### config.mk
export PLATFORM = asap7
export DESIGN_NAME = fp_mult_iter
export DESIGN_NICKNAME = d
export VERILOG_FILES = /design/src/rtl/fp_mult_iter.sv
export SDC_FILE = /design/constraint.sdc
export NUM_CORES = 1
export LEC_CHECK = 0
export BUFFER_PORTS_ARGS = -buffer_cell BUFx3_ASAP7_75t_R
export CORE_MARGIN = 2
export CORE_UTILIZATION = 50
export CORNER = BC
export DETAILED_ROUTE_END_ITERATION = 10
export PLACE_DENSITY = 0.76
export SLEW_MARGIN = 10
export SYNTH_ARGS = -nofsm -noshare
export SYNTH_HDL_FRONTEND = slang
export SYNTH_SLANG_ARGS = --single-unit
### constraint.sdc
# times in ps, capacitances in fF
create_clock -name clk -period 470 [get_ports clk]
set_input_delay 70.5 -clock clk [delete_from_list [all_inputs] [get_ports clk]]
set_output_delay 70.5 -clock clk [all_outputs]
set_load 3 [all_outputs]
### src/rtl/fp_mult_iter.sv
// Iterative IEEE-754 single-precision multiplier.
// The 24x24 significand product is built by one shift-add step per clock,
// then normalised and rounded (round-to-nearest-even) in a single cycle.
// Denormal inputs are treated as zero, and any NaN/Inf input gives the
// canonical quiet NaN. Zero results are always +0.
//
// state | meaning
// IDLE  | waiting for start; result holds the last product
// MUL   | 24 shift-add iterations over the significands
// NORM  | normalise, round, handle special cases
// DONE  | publish the packed result; done pulses on the following cycle
module fp_mult_iter (
  input  logic        clk,
  input  logic        reset,
  input  logic        start,
  input  logic [31:0] data_a,
  input  logic [31:0] data_b,
  output logic        busy,
  output logic        done,
  output logic [31:0] result
);

  typedef enum logic [1:0] {IDLE, MUL, NORM, DONE} state_t;

  state_t      state_q, state_d;
  logic [4:0]  cnt_q, cnt_d;
  logic [31:0] a_q, a_d, b_q, b_d;
  logic [47:0] mcand_q, mcand_d;
  logic [23:0] mplier_q, mplier_d;
  logic [47:0] prod_q, prod_d;
  logic [31:0] pend_q, pend_d;
  logic [31:0] result_q, result_d;
  logic        busy_q, busy_d;
  logic        done_q, done_d;

  logic signed [9:0] exp_s;
  logic [23:0]       mant;
  logic [24:0]       mant_r;
  logic              guard, sticky, round_up, sign;
  logic              a_special, b_special, a_zero, b_zero;
  logic [31:0]       packed_res;

  // Normalise, round and pack the finished product held in prod_q.
  always_comb begin
    sign      = a_q[31] ^ b_q[31];
    a_special = (a_q[30:23] == 8'hFF);
    b_special = (b_q[30:23] == 8'hFF);
    a_zero    = (a_q[30:23] == 8'h00);
    b_zero    = (b_q[30:23] == 8'h00);
    exp_s     = $signed({2'b00, a_q[30:23]}) + $signed({2'b00, b_q[30:23]}) - 10'sd127;
    if (prod_q[47]) begin
      mant   = prod_q[47:24];
      guard  = prod_q[23];
      sticky = |prod_q[22:0];
      exp_s  = exp_s + 10'sd1;
    end else begin
      mant   = prod_q[46:23];
      guard  = prod_q[22];
      sticky = |prod_q[21:0];
    end
    round_up = guard & (sticky | mant[0]);
    mant_r   = {1'b0, mant} + {24'd0, round_up};
    // Rounding carry-out means the significand became exactly 2.0.
    if (mant_r[24]) begin
      mant  = mant_r[24:1];
      exp_s = exp_s + 10'sd1;
    end else begin
      mant = mant_r[23:0];
    end
    if (a_special || b_special)  packed_res = 32'h7FC0_0000;
    else if (a_zero || b_zero)   packed_res = 32'h0000_0000;
    else if (exp_s >= 10'sd255)  packed_res = {sign, 8'hFF, 23'd0};
    else if (exp_s <= 10'sd0)    packed_res = 32'h0000_0000;
    else                         packed_res = {sign, exp_s[7:0], mant[22:0]};
  end

  // Next-state and datapath control for the four-state sequencer.
  always_comb begin
    state_d  = state_q;
    cnt_d    = cnt_q;
    a_d      = a_q;
    b_d      = b_q;
    mcand_d  = mcand_q;
    mplier_d = mplier_q;
    prod_d   = prod_q;
    pend_d   = pend_q;
    result_d = result_q;
    busy_d   = busy_q;
    done_d   = 1'b0;
    case (state_q)
      IDLE: begin
        if (start) begin
          a_d      = data_a;
          b_d      = data_b;
          mcand_d  = {24'd0, 1'b1, data_a[22:0]};
          mplier_d = {1'b1, data_b[22:0]};
          prod_d   = 48'd0;
          cnt_d    = 5'd0;
          busy_d   = 1'b1;
          state_d  = MUL;
        end
      end
      MUL: begin
        if (mplier_q[0]) prod_d = prod_q + mcand_q;
        mcand_d  = {mcand_q[46:0], 1'b0};
        mplier_d = {1'b0, mplier_q[23:1]};
        cnt_d    = cnt_q + 5'd1;
        if (cnt_q == 5'd23) state_d = NORM;
      end
      NORM: begin
        pend_d  = packed_res;
        state_d = DONE;
      end
      DONE: begin
        result_d = pend_q;
        done_d   = 1'b1;
        busy_d   = 1'b0;
        state_d  = IDLE;
      end
      default: state_d = IDLE;
    endcase
  end

  // State register with synchronous reset; reset aborts any operation.
  always_ff @(posedge clk) begin
    if (reset) begin
      state_q  <= IDLE;
      cnt_q    <= 5'd0;
      a_q      <= 32'd0;
      b_q      <= 32'd0;
      mcand_q  <= 48'd0;
      mplier_q <= 24'd0;
      prod_q   <= 48'd0;
      pend_q   <= 32'd0;
      result_q <= 32'd0;
      busy_q   <= 1'b0;
      done_q   <= 1'b0;
    end else begin
      state_q  <= state_d;
      cnt_q    <= cnt_d;
      a_q      <= a_d;
      b_q      <= b_d;
      mcand_q  <= mcand_d;
      mplier_q <= mplier_d;
      prod_q   <= prod_d;
      pend_q   <= pend_d;
      result_q <= result_d;
      busy_q   <= busy_d;
      done_q   <= done_d;
    end
  end

  assign busy   = busy_q;
  assign done   = done_q;
  assign result = result_q;

endmodule

After elaboration in Yosys (flattened, before gate mapping)
Cells that the tools add are included.

Word-level logic and storage cells: 71. ROM bits: 0. Output and inout port bits: 34. Register bits after elaboration: 257. Input port bits: 67. Latch bits: 0. Memories: 0. RAM bits: 0.

Mux-type cells: 25. Magnitude comparators: 2. Bitwise logic cells: 3. Shift-type cells: 0. Reduce and logical (&&, ||, !) cells: 14. Divide/modulo/power cells: 0. $add $sub $neg: 7. $mul: 0. Equal/unequal tests: 9.

Operator list (number): $pmux 48 s2 (2); $mux 48 (3); $mux 32 (4); $add 48x48->48 (1); $mux 24 (2); $pmux 24 s2 (1); $add 24x1->25 (1); $mux 23 (1); $reduce_or 23->1 (1); $reduce_or 22->1 (1); $add 10x2->10 const B (2); $mux 10 (2); $eq 8x8->1 const B (2); $logic_not 8->1 (2); $ge 10x9->1 const B (1); $le 10x1->1 const B (1); $pmux 5 s2 (1); $sub 9x7->10 const B (1); $add 8x8->9 (1); $pmux 2 s4 (1); $reduce_and 2->1 (4); $ne 2x2->1 const B (3); $add 5x1->5 const B (1); $eq 5x5->1 const B (1); 13 further kinds (20).

Longest topological paths before layout
Gate-level depths: netlist of the first run.

Depth after elaboration: 11. Mapped depth: 15. Gate-level depth less buffers: 13.

Least setup slack after synthesis of the first run
OpenSTA, ideal clock, no wires.

Kind: reg-to-reg. Start: reg a_q[28]. End: reg pend_q[13]. Setup time: 14.4 ps. Period minus slack after synthesis: 385.9 ps. Data required time: 455.6 ps. Path slack: 84.1 ps. Buffers on the path: 3. Stages on the path, launching flop included: 16. Arrival: 371.5 ps. Path through: DFFHQNx1 > OR2x2 > BUFx2 > FAx1 > BUFx2 > OR3x1 > OA21x2 > AND4x1 > AND2x2 > AND4x2 > XOR2x2 > AND4x1 > OR4x2 > BUFx6f > OR3x1 > AOI21x1.

Word-level cells in the longest chain between the ends: 11. Elaborated cells on any way between the ends: 16. Classes of those cells: add/sub (4); order compare (2); eq/ne (1); mux (6); reduce/logical (3).

RTL lines: start, declared (RTL line 27) `logic [31:0] a_q, a_d, b_q, b_d;`; start signal, assigned (RTL line 129) `a_q <= 32'd0;`; start signal, assigned (RTL line 141) `a_q <= a_d;`; $add 8x8->9 (RTL line 50) `exp_s = $signed({2'b00, a_q[30:23]}) + $signed({2'b00, b_q[30:23]}) - 10'sd127;`; $sub 9x7->10 (RTL line 50); $add 10x2->10 (RTL line 55) `exp_s = exp_s + 10'sd1;`; $mux 10 (RTL line 51) `if (prod_q[47]) begin`; $add 10x2->10 (RTL line 66) `exp_s = exp_s + 10'sd1;`; $mux 10 (RTL line 64) `if (mant_r[24]) begin`; $le 10x1->1 (RTL line 73) `else if (exp_s <= 10'sd0) packed_res = 32'h0000_0000;`; $mux 32 (RTL line 73); $mux 32 (RTL line 72) `else if (exp_s >= 10'sd255) packed_res = {sign, 8'hFF, 23'd0};`; $mux 32 (RTL line 71) `else if (a_zero || b_zero) packed_res = 32'h0000_0000;`; $mux 32 * (RTL line 70) `if (a_special || b_special) packed_res = 32'h7FC0_0000;`; end signal, assigned (RTL line 146) `pend_q <= pend_d;`; end, declared (RTL line 31) `logic [31:0] pend_q, pend_d;`.

Every way passes the cells marked *; elsewhere a longest branch is shown, timed or not. A chain may end at the register's enable or synchronous reset.

Final worst setup path of the first run
Start: reg prod_q[47]. End: reg pend_q[13].

Word-level cells in the longest chain between the ends: 10. Elaborated cells on any way between the ends: 16. Classes of those cells: add/sub (2); order compare (2); mux (10); bitwise (2).

RTL lines: start, declared (RTL line 30) `logic [47:0] prod_q, prod_d;`; start signal, assigned (RTL line 145) `prod_q <= prod_d;`; $mux 1 or $mux 24 (tied branches) (RTL line 51); $or 1x1->1 (RTL line 61) `round_up = guard & (sticky | mant[0]);`; $and 1x1->1 (RTL line 61); $add 24x1->25 (RTL line 62) `mant_r = {1'b0, mant} + {24'd0, round_up};`; $mux 10 (RTL line 64); $le 10x1->1 (RTL line 73); $mux 32 (RTL line 73); $mux 32 * (RTL line 72); $mux 32 * (RTL line 71); $mux 32 * (RTL line 70).

Marks and branches as above.

==> results of run 1 <==
[path summary, 6_finish.rpt]
| kind | from | to | slack (ps) |
|---|---|---|---|
| worst min register to register | pend_q[30] | result[30] | 34 |
| worst max-delay path | prod_q[47] | pend_q[13] | 26 |
| worst min-delay path | data_b[30] | b_q[30] | 13 |
| worst max register to register | prod_q[47] | pend_q[13] | 26 |
[worst register-to-register path, delay by kind of cell, from the launching register on]
kind / cells / stage delay, ps
DFF: 1 / 43
buffers and inverters: 1 / 33
and+or+nand+nor: 7 / 266
xor gates and xnor gates: 1 / 28
AOI/OAI and AO/OA: 3 / 60
[area by class of cell]
cell class | count | share of cell area
Clock inverter | 2 | 0.000639
Clock buffer | 42 | 0.0274
Sequential cell | 211 | 0.270
Timing Repair Buffer | 122 | 0.0486
Inverter | 127 | 0.0245
Multi-Input combinational cell | 1220 | 0.610
Tap cell | 152 | 0.0194
[through the flow]
stage,hold slack (ps),setup WS (ps)
finish,13.2,26.1
detailed placement,35.5,38.7
global route,6.84,19.2
CTS,9.07,35.6
floorplan,34.1,84.1
global placement,35.3,45.0
[power groups by stage]
| stage | registers (uW) | logic [uW] | clock network [uW] |
|---|---|---|---|
| floorplan | 749 | 297 | 0 |
| global placement | 768 | 312 | 0 |
| detailed placement | 768 | 315 | 0 |
| CTS | 748 | 316 | 586 |
| global route | 750 | 331 | 609 |
| finish | 748 | 318 | 580 |
[cells by family (layout without fill, tap and decap cells)]
kind of cell / count (synthesis) / in the layout
fa+ha+maj: 48 / 48
xor+xnor: 141 / 141
compound gates: 482 / 482
simple gates: 549 / 549
buf+inv: 287 / 293
flops: 211 / 211
[flip-flops by register name, indices dropped and copies added, names as in the netlist]
register,count
b_q,9
state_q,2
busy,1
done,1
mplier_q,24
pend_q,32
mcand_q,48
cnt_q,5
prod_q,48
result,32
a_q,9
[placed cells by master, fill, tap and decap left out, types with 4 or more instances in the layout]
| master | synthesis | layout |
|---|---|---|
| BUFx2 | 140 | 6 |
| XOR2x2 | 82 | 82 |
| INVx1 | 126 | 125 |
| BUFx3 | 5 | 118 |
| XNOR2x2 | 59 | 59 |
| BUFx8 | 0 | 23 |
| OR5x1 | 5 | 5 |
| OAI21x1 | 32 | 32 |
| AND5x1 | 9 | 9 |
| OA211x2 | 81 | 81 |
| NAND2x1 | 147 | 146 |
| AND2x2 | 113 | 113 |
| AO32x1 | 10 | 10 |
| AOI21x1 | 34 | 34 |
| MAJx2 | 45 | 45 |
| NOR2x1 | 63 | 63 |
| OA21x2 | 85 | 85 |
| OR4x1 | 13 | 13 |
| AND3x1 | 44 | 44 |
| AOI211x1 | 49 | 49 |
| NAND3x1 | 4 | 4 |
| DFFHQNx1 | 211 | 211 |
| OAI22x1 | 74 | 74 |
| AO221x1 | 16 | 16 |
| OR2x2 | 53 | 53 |
| AND4x1 | 22 | 22 |
| BUFx4f | 7 | 9 |
| AO21x1 | 78 | 78 |
| OR3x1 | 64 | 64 |
[layer usage]
metal  up-vias  part of all wire  GRT usage
M7           -                 0          0
M2        8303              0.39      0.189
M3         736              0.49      0.169
M5           0             0.024     0.0145
M1        5918                 -          -
M4          86             0.096     0.0237
M6           0                 0          0
==> results.md, run 1 <==
* Status: finished clean
* Synth area leaders: DFFHQNx1 28%, XOR2x2 6.0%, NAND2x1 5.9%
* Leakage at 0.152 uW
* Reg2reg path depth at 12
* M3 WL at 2.12 mm
* Final Setup Violations at 0
* Simple-gate area share of the yosys netlist at 0.229
* Hpwl dp at 3.21 mm
* Top fanout value on the critical path at 28
* Fin Setup TNS at 0 ps
* Top-area cell type share of the netlist area at 0.281
* Adder-cell share of the synthesized area at 0.0298
* Syn Area/Cell at 0.127 um^2
* Core Util, Final at 0.533
* Clk buf depth at 3
* Vias in the first global route at 13711
* Clk Latency, worst-skew pair at 76 ps
* Clock slew at reported path FFs at 13 ps
* Area post-placement at 221 um^2
* Worst hold stages at 2
* CP Cell Sequence: BUFx3 > NAND2x1 > OA211x2 > AND5x1 > AND5x2 > OA21x2 > AND4x2 > XOR2x2 > AND4x1 > OR4x2 > OR3x1 > AOI21x1
* Clock skew at 6.32 ps
* First-pass GRT wire length at 6.87 mm
* Cell total after placement at 1831
* Sw power at 447 uW
* CTS Buf Count at 26
* Largest family of logic cells by synthesized area: compound AO/OA/AOI/OAI gates
* 1st-iter DRT viols at 313
* Synth warn at 1
* # hold bufs at CTS at 0
* Port bufs at 100
* Die height at 24.9 um
* PostCTS Resize Cnt at 0
* Net Sw Frac at 0.272
* Number of max-cap violations at 0
* Ports at 101
* Req. time, crit path at 531 ps
* Post-synthesis cell count at 1718
* Die ar. at 620 um^2
* Synth Cell Area at 219 um^2
* Synth unique cells at 50
* CP Capture Type: register
* Comb pwr share at 0.193
* XOR/XNOR Fraction of Synth Area at 0.103
* CP bufs+invs at 1
* Vias per std cell at 8.02
* Clock power share at 0.352
* CP max-delay cell: OR4x2
* Cell family with most CP delay: simple AND/OR/NAND/NOR gates
* CTS Sinks at 211
* Slew at the pin closest to its max-slew limit at 247 ps
* Non-filler cells, final at 1876
* Yosys reg bits at 211
* CP Launch Type: register
* Rows at 76
* Most used flip-flop cell after synthesis: DFFHQNx1
* Fillers at 2106
* Slew margin rel. at 0.228
* Arrival time worst endpoint at 505 ps
* Crit path kind: reg2reg
* Final instance area at 228 um^2
* Ant. Diodes at 0
* Layout net count at 1778
* Share of layout cells above drive strength 1 at 0.412
* Drt wl/cell at 2.31 um
* Power, Total at 1650 uW
* CTS H-Tree Depth at 1
* P&R area growth vs syn at 4.30%
* Min-delay worst type: in2reg
* Async SR Flop Fraction at 0
* P_int at 1200 uW
* Compound-gate portion of the synthesized area at 0.273
* Area of the multi-input gates at 139 um^2
* Sequential Area at 61.5 um^2
* Post-CTS setup buffer count at 0
* Fmax at 2250 MHz
* Min Tclk post-route at 444 ps
* Final GP Congestion at 0.574
* Final-report hold violation count at 0
* Peak supply drop at 3.99 mV
* M4 wire len at 417 um
* DR pass1 iterations at 4
* Largest net degree at the start of global routing at 118
* RSZ-0062 raised after global routing: false
* Net Count, Synth at 1788
* Core Footprint at 428 um^2
* DRT Wirelength at 4.34 mm
* Remaining global-route overflow at 0
* Top post-synthesis cells by count: 211 x DFFHQNx1, 147 x NAND2x1, 140 x BUFx2
* Max-slew violation count at 0
* Sequential-to-total area share from yosys stat at 0.281
* Residual DRC at 0
* CTS tree: built
* Total track usage at 0.0817
* Clk root buf: BUFx4
* Starting density of the core at 0.511
* Synth area leader: DFFHQNx1
* Count leader, synth: DFFHQNx1
* CP peak stage delay at 62 ps
* Pwr dens at 7220 nW/um^2
* Post-route ant nets at 0
* Die span in x at 24.9 um
* Fin crit share at 0.944
* Seq pwr share at 0.454
* Total number of vias at 15043
* Stages on worst setup path at 12
* M2 wire length at 1.70 mm
(Power assumes the default switching activity.)
==> inputs of run 2 (changes only) <==
MAX_ROUTING_LAYER = M5   (was default)
==> results.md, run 2 (same netlist as run 1, synthesis figures left out) <==
* Status: finished clean
* Reg2reg path depth at 12 (unchanged)
* CP Launch Type: register
* Worst Hold Endpoint: b_q[26]
* Final Setup Violations at 0 (unchanged)
* Slew at the pin closest to its max-slew limit at 218 ps (-29.1 ps)
* Remaining global-route overflow at 0 (unchanged)
* Leakage at 0.152 uW (+0.45%)
* Total track usage at 0.107 (+0.0254)
* Rows at 76 (unchanged)
* 1st-iter DRT viols at 332 (+6.1%)
* Req. time, crit path at 532 ps (about the same)
* DRT Wirelength at 4.36 mm (+0.55%)
* Max-slew violation count at 0 (unchanged)
* Final GP Congestion at 0.639 (+11%)
* PostCTS Resize Cnt at 0 (unchanged)
* CTS H-Tree Depth at 1 (unchanged)
* Crit path kind: reg2reg
* Biggest regs: mcand_q: 48 flops, prod_q: 48 flops
* Most common cell after layout, fill and taps aside: DFFHQNx1
* RSZ-0062 raised after global routing: false
* FF-to-FF Start: prod_q[47]
* P&R area growth vs syn at 4.57%
* Cell total after placement at 1831 (unchanged)
* Die span in x at 24.9 um (unchanged)
* Die height at 24.9 um (unchanged)
* Slew margin rel. at 0.318 (+0.0908)
* Clk Latency, worst-skew pair at 76 ps (about the same)
* Share of layout cells above drive strength 1 at 0.412 (unchanged)
* Net Sw Frac at 0.270 (-0.00222)
* Peak supply drop at 4.53 mV (+13%)
* Port bufs at 100 (unchanged)
* Vias in the first global route at 13672 (-0.28%)
* Fin Setup TNS at 0 ps (unchanged)
* Vias per std cell at 7.87 (-1.8%)
* Clock power share at 0.371 (+0.019)
* First-pass GRT wire length at 6.89 mm (+0.25%)
* Non-filler cells, final at 1876 (unchanged)
* Most frequent cells in the layout: 211 x DFFHQNx1, 146 x NAND2x1, 125 x INVx1
* Clock slew at reported path FFs at 13 ps (about the same)
* CTS Sinks at 211 (unchanged)
* P_int at 1240 uW (+3.2%)
* Min Tclk post-route at 441 ps (-3.28 ps)
* CTS Buf Count at 25 (-3.8%)
* Total number of vias at 14768 (-1.8%)
* Flop-to-flop setup slack at 29 ps (+3 ps)
* Ports at 101 (unchanged)
* DR pass1 iterations at 4 (unchanged)
* Post-route ant nets at 0 (unchanged)
* Seq pwr share at 0.442 (-0.012)
* Clock skew at 6.85 ps (+0.527 ps)
* Hpwl dp at 3.22 mm (+0.31%)
* Clk buf depth at 3 (unchanged)
* CP max-delay cell: OR4x2
* Sw power at 456 uW (+2.0%)
* Starting density of the core at 0.511 (unchanged)
* Post-CTS setup buffer count at 0 (unchanged)
* Core Footprint at 428 um^2 (unchanged)
* Largest net degree at the start of global routing at 118 (unchanged)
* Ant. Diodes at 0 (unchanged)
* Power, Total at 1690 uW (+2.8%)
* Residual DRC at 0 (unchanged)
* Hold Crit Start: data_b[26]
* Number of max-cap violations at 0 (unchanged)
* Top fanout value on the critical path at 28 (unchanged)
* CP peak stage delay at 62 ps (about the same)
* Pwr dens at 7410 nW/um^2 (+2.6%)
* Comb pwr share at 0.188 (-0.005)
* Arrival time worst endpoint at 503 ps (-3 ps)
* Die ar. at 620 um^2 (unchanged)
* CP Capture Type: register
* Drt wl/cell at 2.33 um (+0.55%)
* # hold bufs at CTS at 0 (unchanged)
* R2r endpoint: pend_q[13]
* CP Cell Sequence: BUFx3 > NAND2x1 > OA211x2 > AND5x1 > AND5x2 > OA21x2 > AND4x2 > XOR2x2 > AND4x1 > OR4x2 > OR3x1 > AOI21x1
* Fin crit share at 0.937 (-0.00698)
* Clk root buf: BUFx4
* Worst hold stages at 2 (unchanged)
* Fin Hold WS at 12.8 ps (-0.357 ps)
* Layout net count at 1777 (-0.056%)
* CTS tree: built
* Final-report hold violation count at 0 (unchanged)
* Fmax at 2270 MHz (+0.74%)
* Min-delay worst type: in2reg
-- run 2: changes by cell type in the layout (fill, tap and decap cells not counted) --
cell    change
BUFx12      +2
BUFx8       -1
BUFx2       -2
BUFx4f      -1
INVx6       +1
BUFx24      +1
-- run 2: per-layer routing --
metal  GRT usage  routed length (um)  vias up
M4        0.0227                 392       73
M7             -                   0        -
M2         0.192                1730     8150
M1             -                   -     5917
M3         0.169                2130      628
M5        0.0153                 106        0
M6             -                   0        0
-- run 2: worst max path at each step --
| stage | from | cells past startpoint | slack [ps] | to |
|---|---|---|---|---|
| final | prod_q[47] | 12 | 29 | pend_q[13] |
| after global routing | prod_q[47] | 12 | 21 | pend_q[13] |
| after CTS | prod_q[47] | 12 | 36 | pend_q[18] |
| after detailed placement | prod_q[47] | 12 | 39 | pend_q[21] |
| after global placement | prod_q[47] | 12 | 45 | pend_q[21] |
| after floorplan | a_q[28] | 15 | 84 | pend_q[13] |
-- run 2: cell type report --
class,count,area [um^2]
clock buffer,41,6.72
clock inverter,3,0.262
fill,2124,199
inverter,127,5.58
multi-input combinational,1220,139
sequential,211,61.5
tap,152,4.43
timing repair buffer,122,11.1
-- run 2: stage by stage --
| stage | area [um^2] | setup WS (ps) | utilization |
|---|---|---|---|
| floorplan | 219 | 84.1 | - |
| global placement | 221 | 44.9 | 0.517 |
| detailed placement | 221 | 39.3 | 0.517 |
| CTS | 228 | 35.6 | 0.534 |
| global route | 229 | 21.3 | 0.534 |
| finish | 229 | 29.4 | 0.534 |
-- run 2: worst max-delay path, delay by kind of cell (launching register included) --
kind                      cells  cell delay (ps)
and+or+nand+nor               7              249
buffers and inverters         1               34
DFF                           1               43
xor gates and xnor gates      1               27
AOI/OAI and AO/OA             3               59
-- run 2: power by group through the flow --
stage	Combinational [uW]	Sequential, uW	Clock (uW)
2_1_floorplan	297	749	0
3_3_place_gp	312	768	0
3_5_place_dp	315	768	0
4_1_cts	316	748	634
5_1_grt	330	749	657
6_report	318	748	627
==> inputs of run 3 (changes only) <==
BUFFER_PORTS_ARGS = default   (was -buffer_cell BUFx3_ASAP7_75t_R)
DONT_BUFFER_PORTS = 1   (was default)
PLACE_DENSITY = 0.74   (was 0.76)
==> results.md, run 3 (same netlist as run 1, synthesis figures left out) <==
* Status: finished clean
* GRT M4 Usage at 0.0262 (+0.00348)
* Non-filler cells, final at 1791 (-4.5%)
* Comb pwr share at 0.182 (-0.006)
* Min-delay worst type: in2reg
* Post-CTS setup buffer count at 0 (unchanged)
* Req. time, crit path at 531 ps (about the same)
* Number of max-cap violations at 0 (unchanged)
* Core Footprint at 428 um^2 (unchanged)
* DR pass1 iterations at 4 (unchanged)
* Slew margin rel. at 0.192 (-0.127)
* Arrival time worst endpoint at 505 ps (+2 ps)
* First-pass GRT wire length at 6.69 mm (-2.9%)
* Post-route ant nets at 0 (unchanged)
* DRT Wirelength at 4.29 mm (-1.7%)
* Share of layout cells above drive strength 1 at 0.381 (-0.0305)
* Layout net count at 1694 (-4.7%)
* CTS H-Tree Depth at 1 (unchanged)
* RSZ-0062 raised after global routing: false
* Most frequent cells in the layout: 211 x DFFHQNx1, 146 x NAND2x1, 125 x INVx1
* Biggest regs: mcand_q: 48 flops, prod_q: 48 flops
* CP Capture Type: register
* Ant. Diodes at 0 (unchanged)
* CP Launch Type: register
* Die ar. at 620 um^2 (unchanged)
* Fillers at 2096 (-1.3%)
* Vias per std cell at 8.17 (+3.7%)
* Crit path kind: reg2reg
* Final GP Congestion at 0.627 (-1.8%)
* Most Used Layer, Global Route: M2
* Max-slew violation count at 0 (unchanged)
* Sw power at 431 uW (-5.6%)
* Clock power share at 0.355 (-0.016)
* Leakage at 0.145 uW (-5.2%)
* Total track usage at 0.104 (-0.00284)
* Clock slew at reported path FFs at 12 ps (about the same)
* P&R area growth vs syn at 0.767%
* Largest net degree at the start of global routing at 111 (-5.9%)
* Total number of vias at 14625 (-0.97%)
* Power, Total at 1620 uW (-4.6%)
* Drt wl/cell at 2.39 um (+2.9%)
* Core Util, Final at 0.515 (-0.0194)
* # hold bufs at CTS at 0 (unchanged)
* Peak supply drop at 3.72 mV (-18%)
* Starting density of the core at 0.511 (unchanged)
* CTS tree: built
* Top fanout value on the critical path at 24 (-14%)
* Fin crit share at 0.945 (+0.00734)
* Final-report hold violation count at 0 (unchanged)
* Clock skew at 5.69 ps (-1.15 ps)
* Slew at the pin closest to its max-slew limit at 259 ps (+40.6 ps)
* Fmax at 2250 MHz (-0.78%)
* Global routing usage on M2 at 0.189 (-0.00306)
* Ports at 101 (unchanged)
* CTS Sinks at 211 (unchanged)
* Area of the multi-input gates at 139 um^2 (unchanged)
* Port bufs at 0 (-100%)
* Rows at 76 (unchanged)
* Clk buf depth at 3 (unchanged)
* Pwr dens at 7330 nW/um^2 (-1.0%)
* PostCTS Resize Cnt at 0 (unchanged)
* Clk root buf: BUFx4
* Remaining global-route overflow at 0 (unchanged)
* M3 usage at 0.160 (-0.00921)
* Die height at 24.9 um (unchanged)
* CTS Buf Count at 26 (+4.0%)
* Hpwl dp at 3.16 mm (-1.9%)
* 1st-iter DRT viols at 413 (+24%)
* Seq pwr share at 0.463 (+0.021)
* Sequential Area at 61.5 um^2 (unchanged)
* Min Tclk post-route at 444 ps (+3.45 ps)
* Residual DRC at 0 (unchanged)
* Most common cell after layout, fill and taps aside: DFFHQNx1
* Fin Setup TNS at 0 ps (unchanged)
* P_int at 1180 uW (-4.2%)
* Fin Hold WS at 11.4 ps (-1.41 ps)
* Die span in x at 24.9 um (unchanged)
* Clk Latency, worst-skew pair at 75 ps (-2 ps)
* Cell total after placement at 1729 (-5.6%)
* Net Sw Frac at 0.267 (-0.00295)
* Vias in the first global route at 13227 (-3.3%)
* Final Setup Violations at 0 (unchanged)
## run 3: cell types whose count changed in the layout (fill, tap and decap cells not counted)
| cell | previous run | this run |
|---|---|---|
| INVx6 | 1 | 0 |
| BUFx8 | 22 | 24 |
| BUFx3 | 118 | 16 |
| BUFx12 | 2 | 3 |
| BUFx4f | 8 | 3 |
| BUFx2 | 4 | 26 |
| BUFx24 | 2 | 0 |
## run 3: worst paths after layout
check	slack [ps]	from	to	cells after the start
hold / removal	11	data_a[0]	mcand_q[0]	2
hold reg to reg	34	pend_q[30]	result[30]	1
setup / recovery	26	prod_q[47]	pend_q[18]	12
setup reg to reg	26	prod_q[47]	pend_q[18]	12
## run 3: power by group through the flow
| stage | Clock, uW | Sequential [uW] | Combinational [uW] |
|---|---|---|---|
| after floorplan | 0 | 749 | 297 |
| after global placement | 0 | 768 | 285 |
| after detailed placement | 0 | 768 | 288 |
| after CTS | 580 | 748 | 288 |
| after global routing | 606 | 750 | 305 |
| final | 573 | 748 | 294 |
## run 3: through the flow
step	area (um^2)	setup slack (ps)
2_1_floorplan	219	84.1
3_3_place_gp	212	45.3
3_5_place_dp	212	39.8
4_1_cts	219	34.7
5_1_grt	220	18.9
6_report	220	25.9
## run 3: worst max-delay path: stages (launching register included)
cell,delay (ps)
DFFHQNx1,62
INVx2,27
BUFx6f,27
NAND2x1,17
AND4x2,36
AND5x2,34
OA21x2,24
AND4x2,35
XOR2x2,27
AND4x1,21
OR4x2,61
OR3x1,34
AOI21x1,8
## run 3: metal layers
metal  up-vias  share of wire  routed length [um]
M3         654           0.48                2040
M2        8141           0.40                1730
M7           -              0                   0
M6           0              0                   0
M5           0          0.026                 113
M4          81          0.096                 410
M1        5749              -                   -
## run 3: layout make-up
cell class | instances | share of cell area
multi-input cells | 1220 | 0.631
flip-flops and latches | 211 | 0.279
repair buffers | 38 | 0.0158
inverters | 127 | 0.0254
well taps | 152 | 0.0201
clock buffers | 41 | 0.0279
clock inverters | 2 | 0.000662
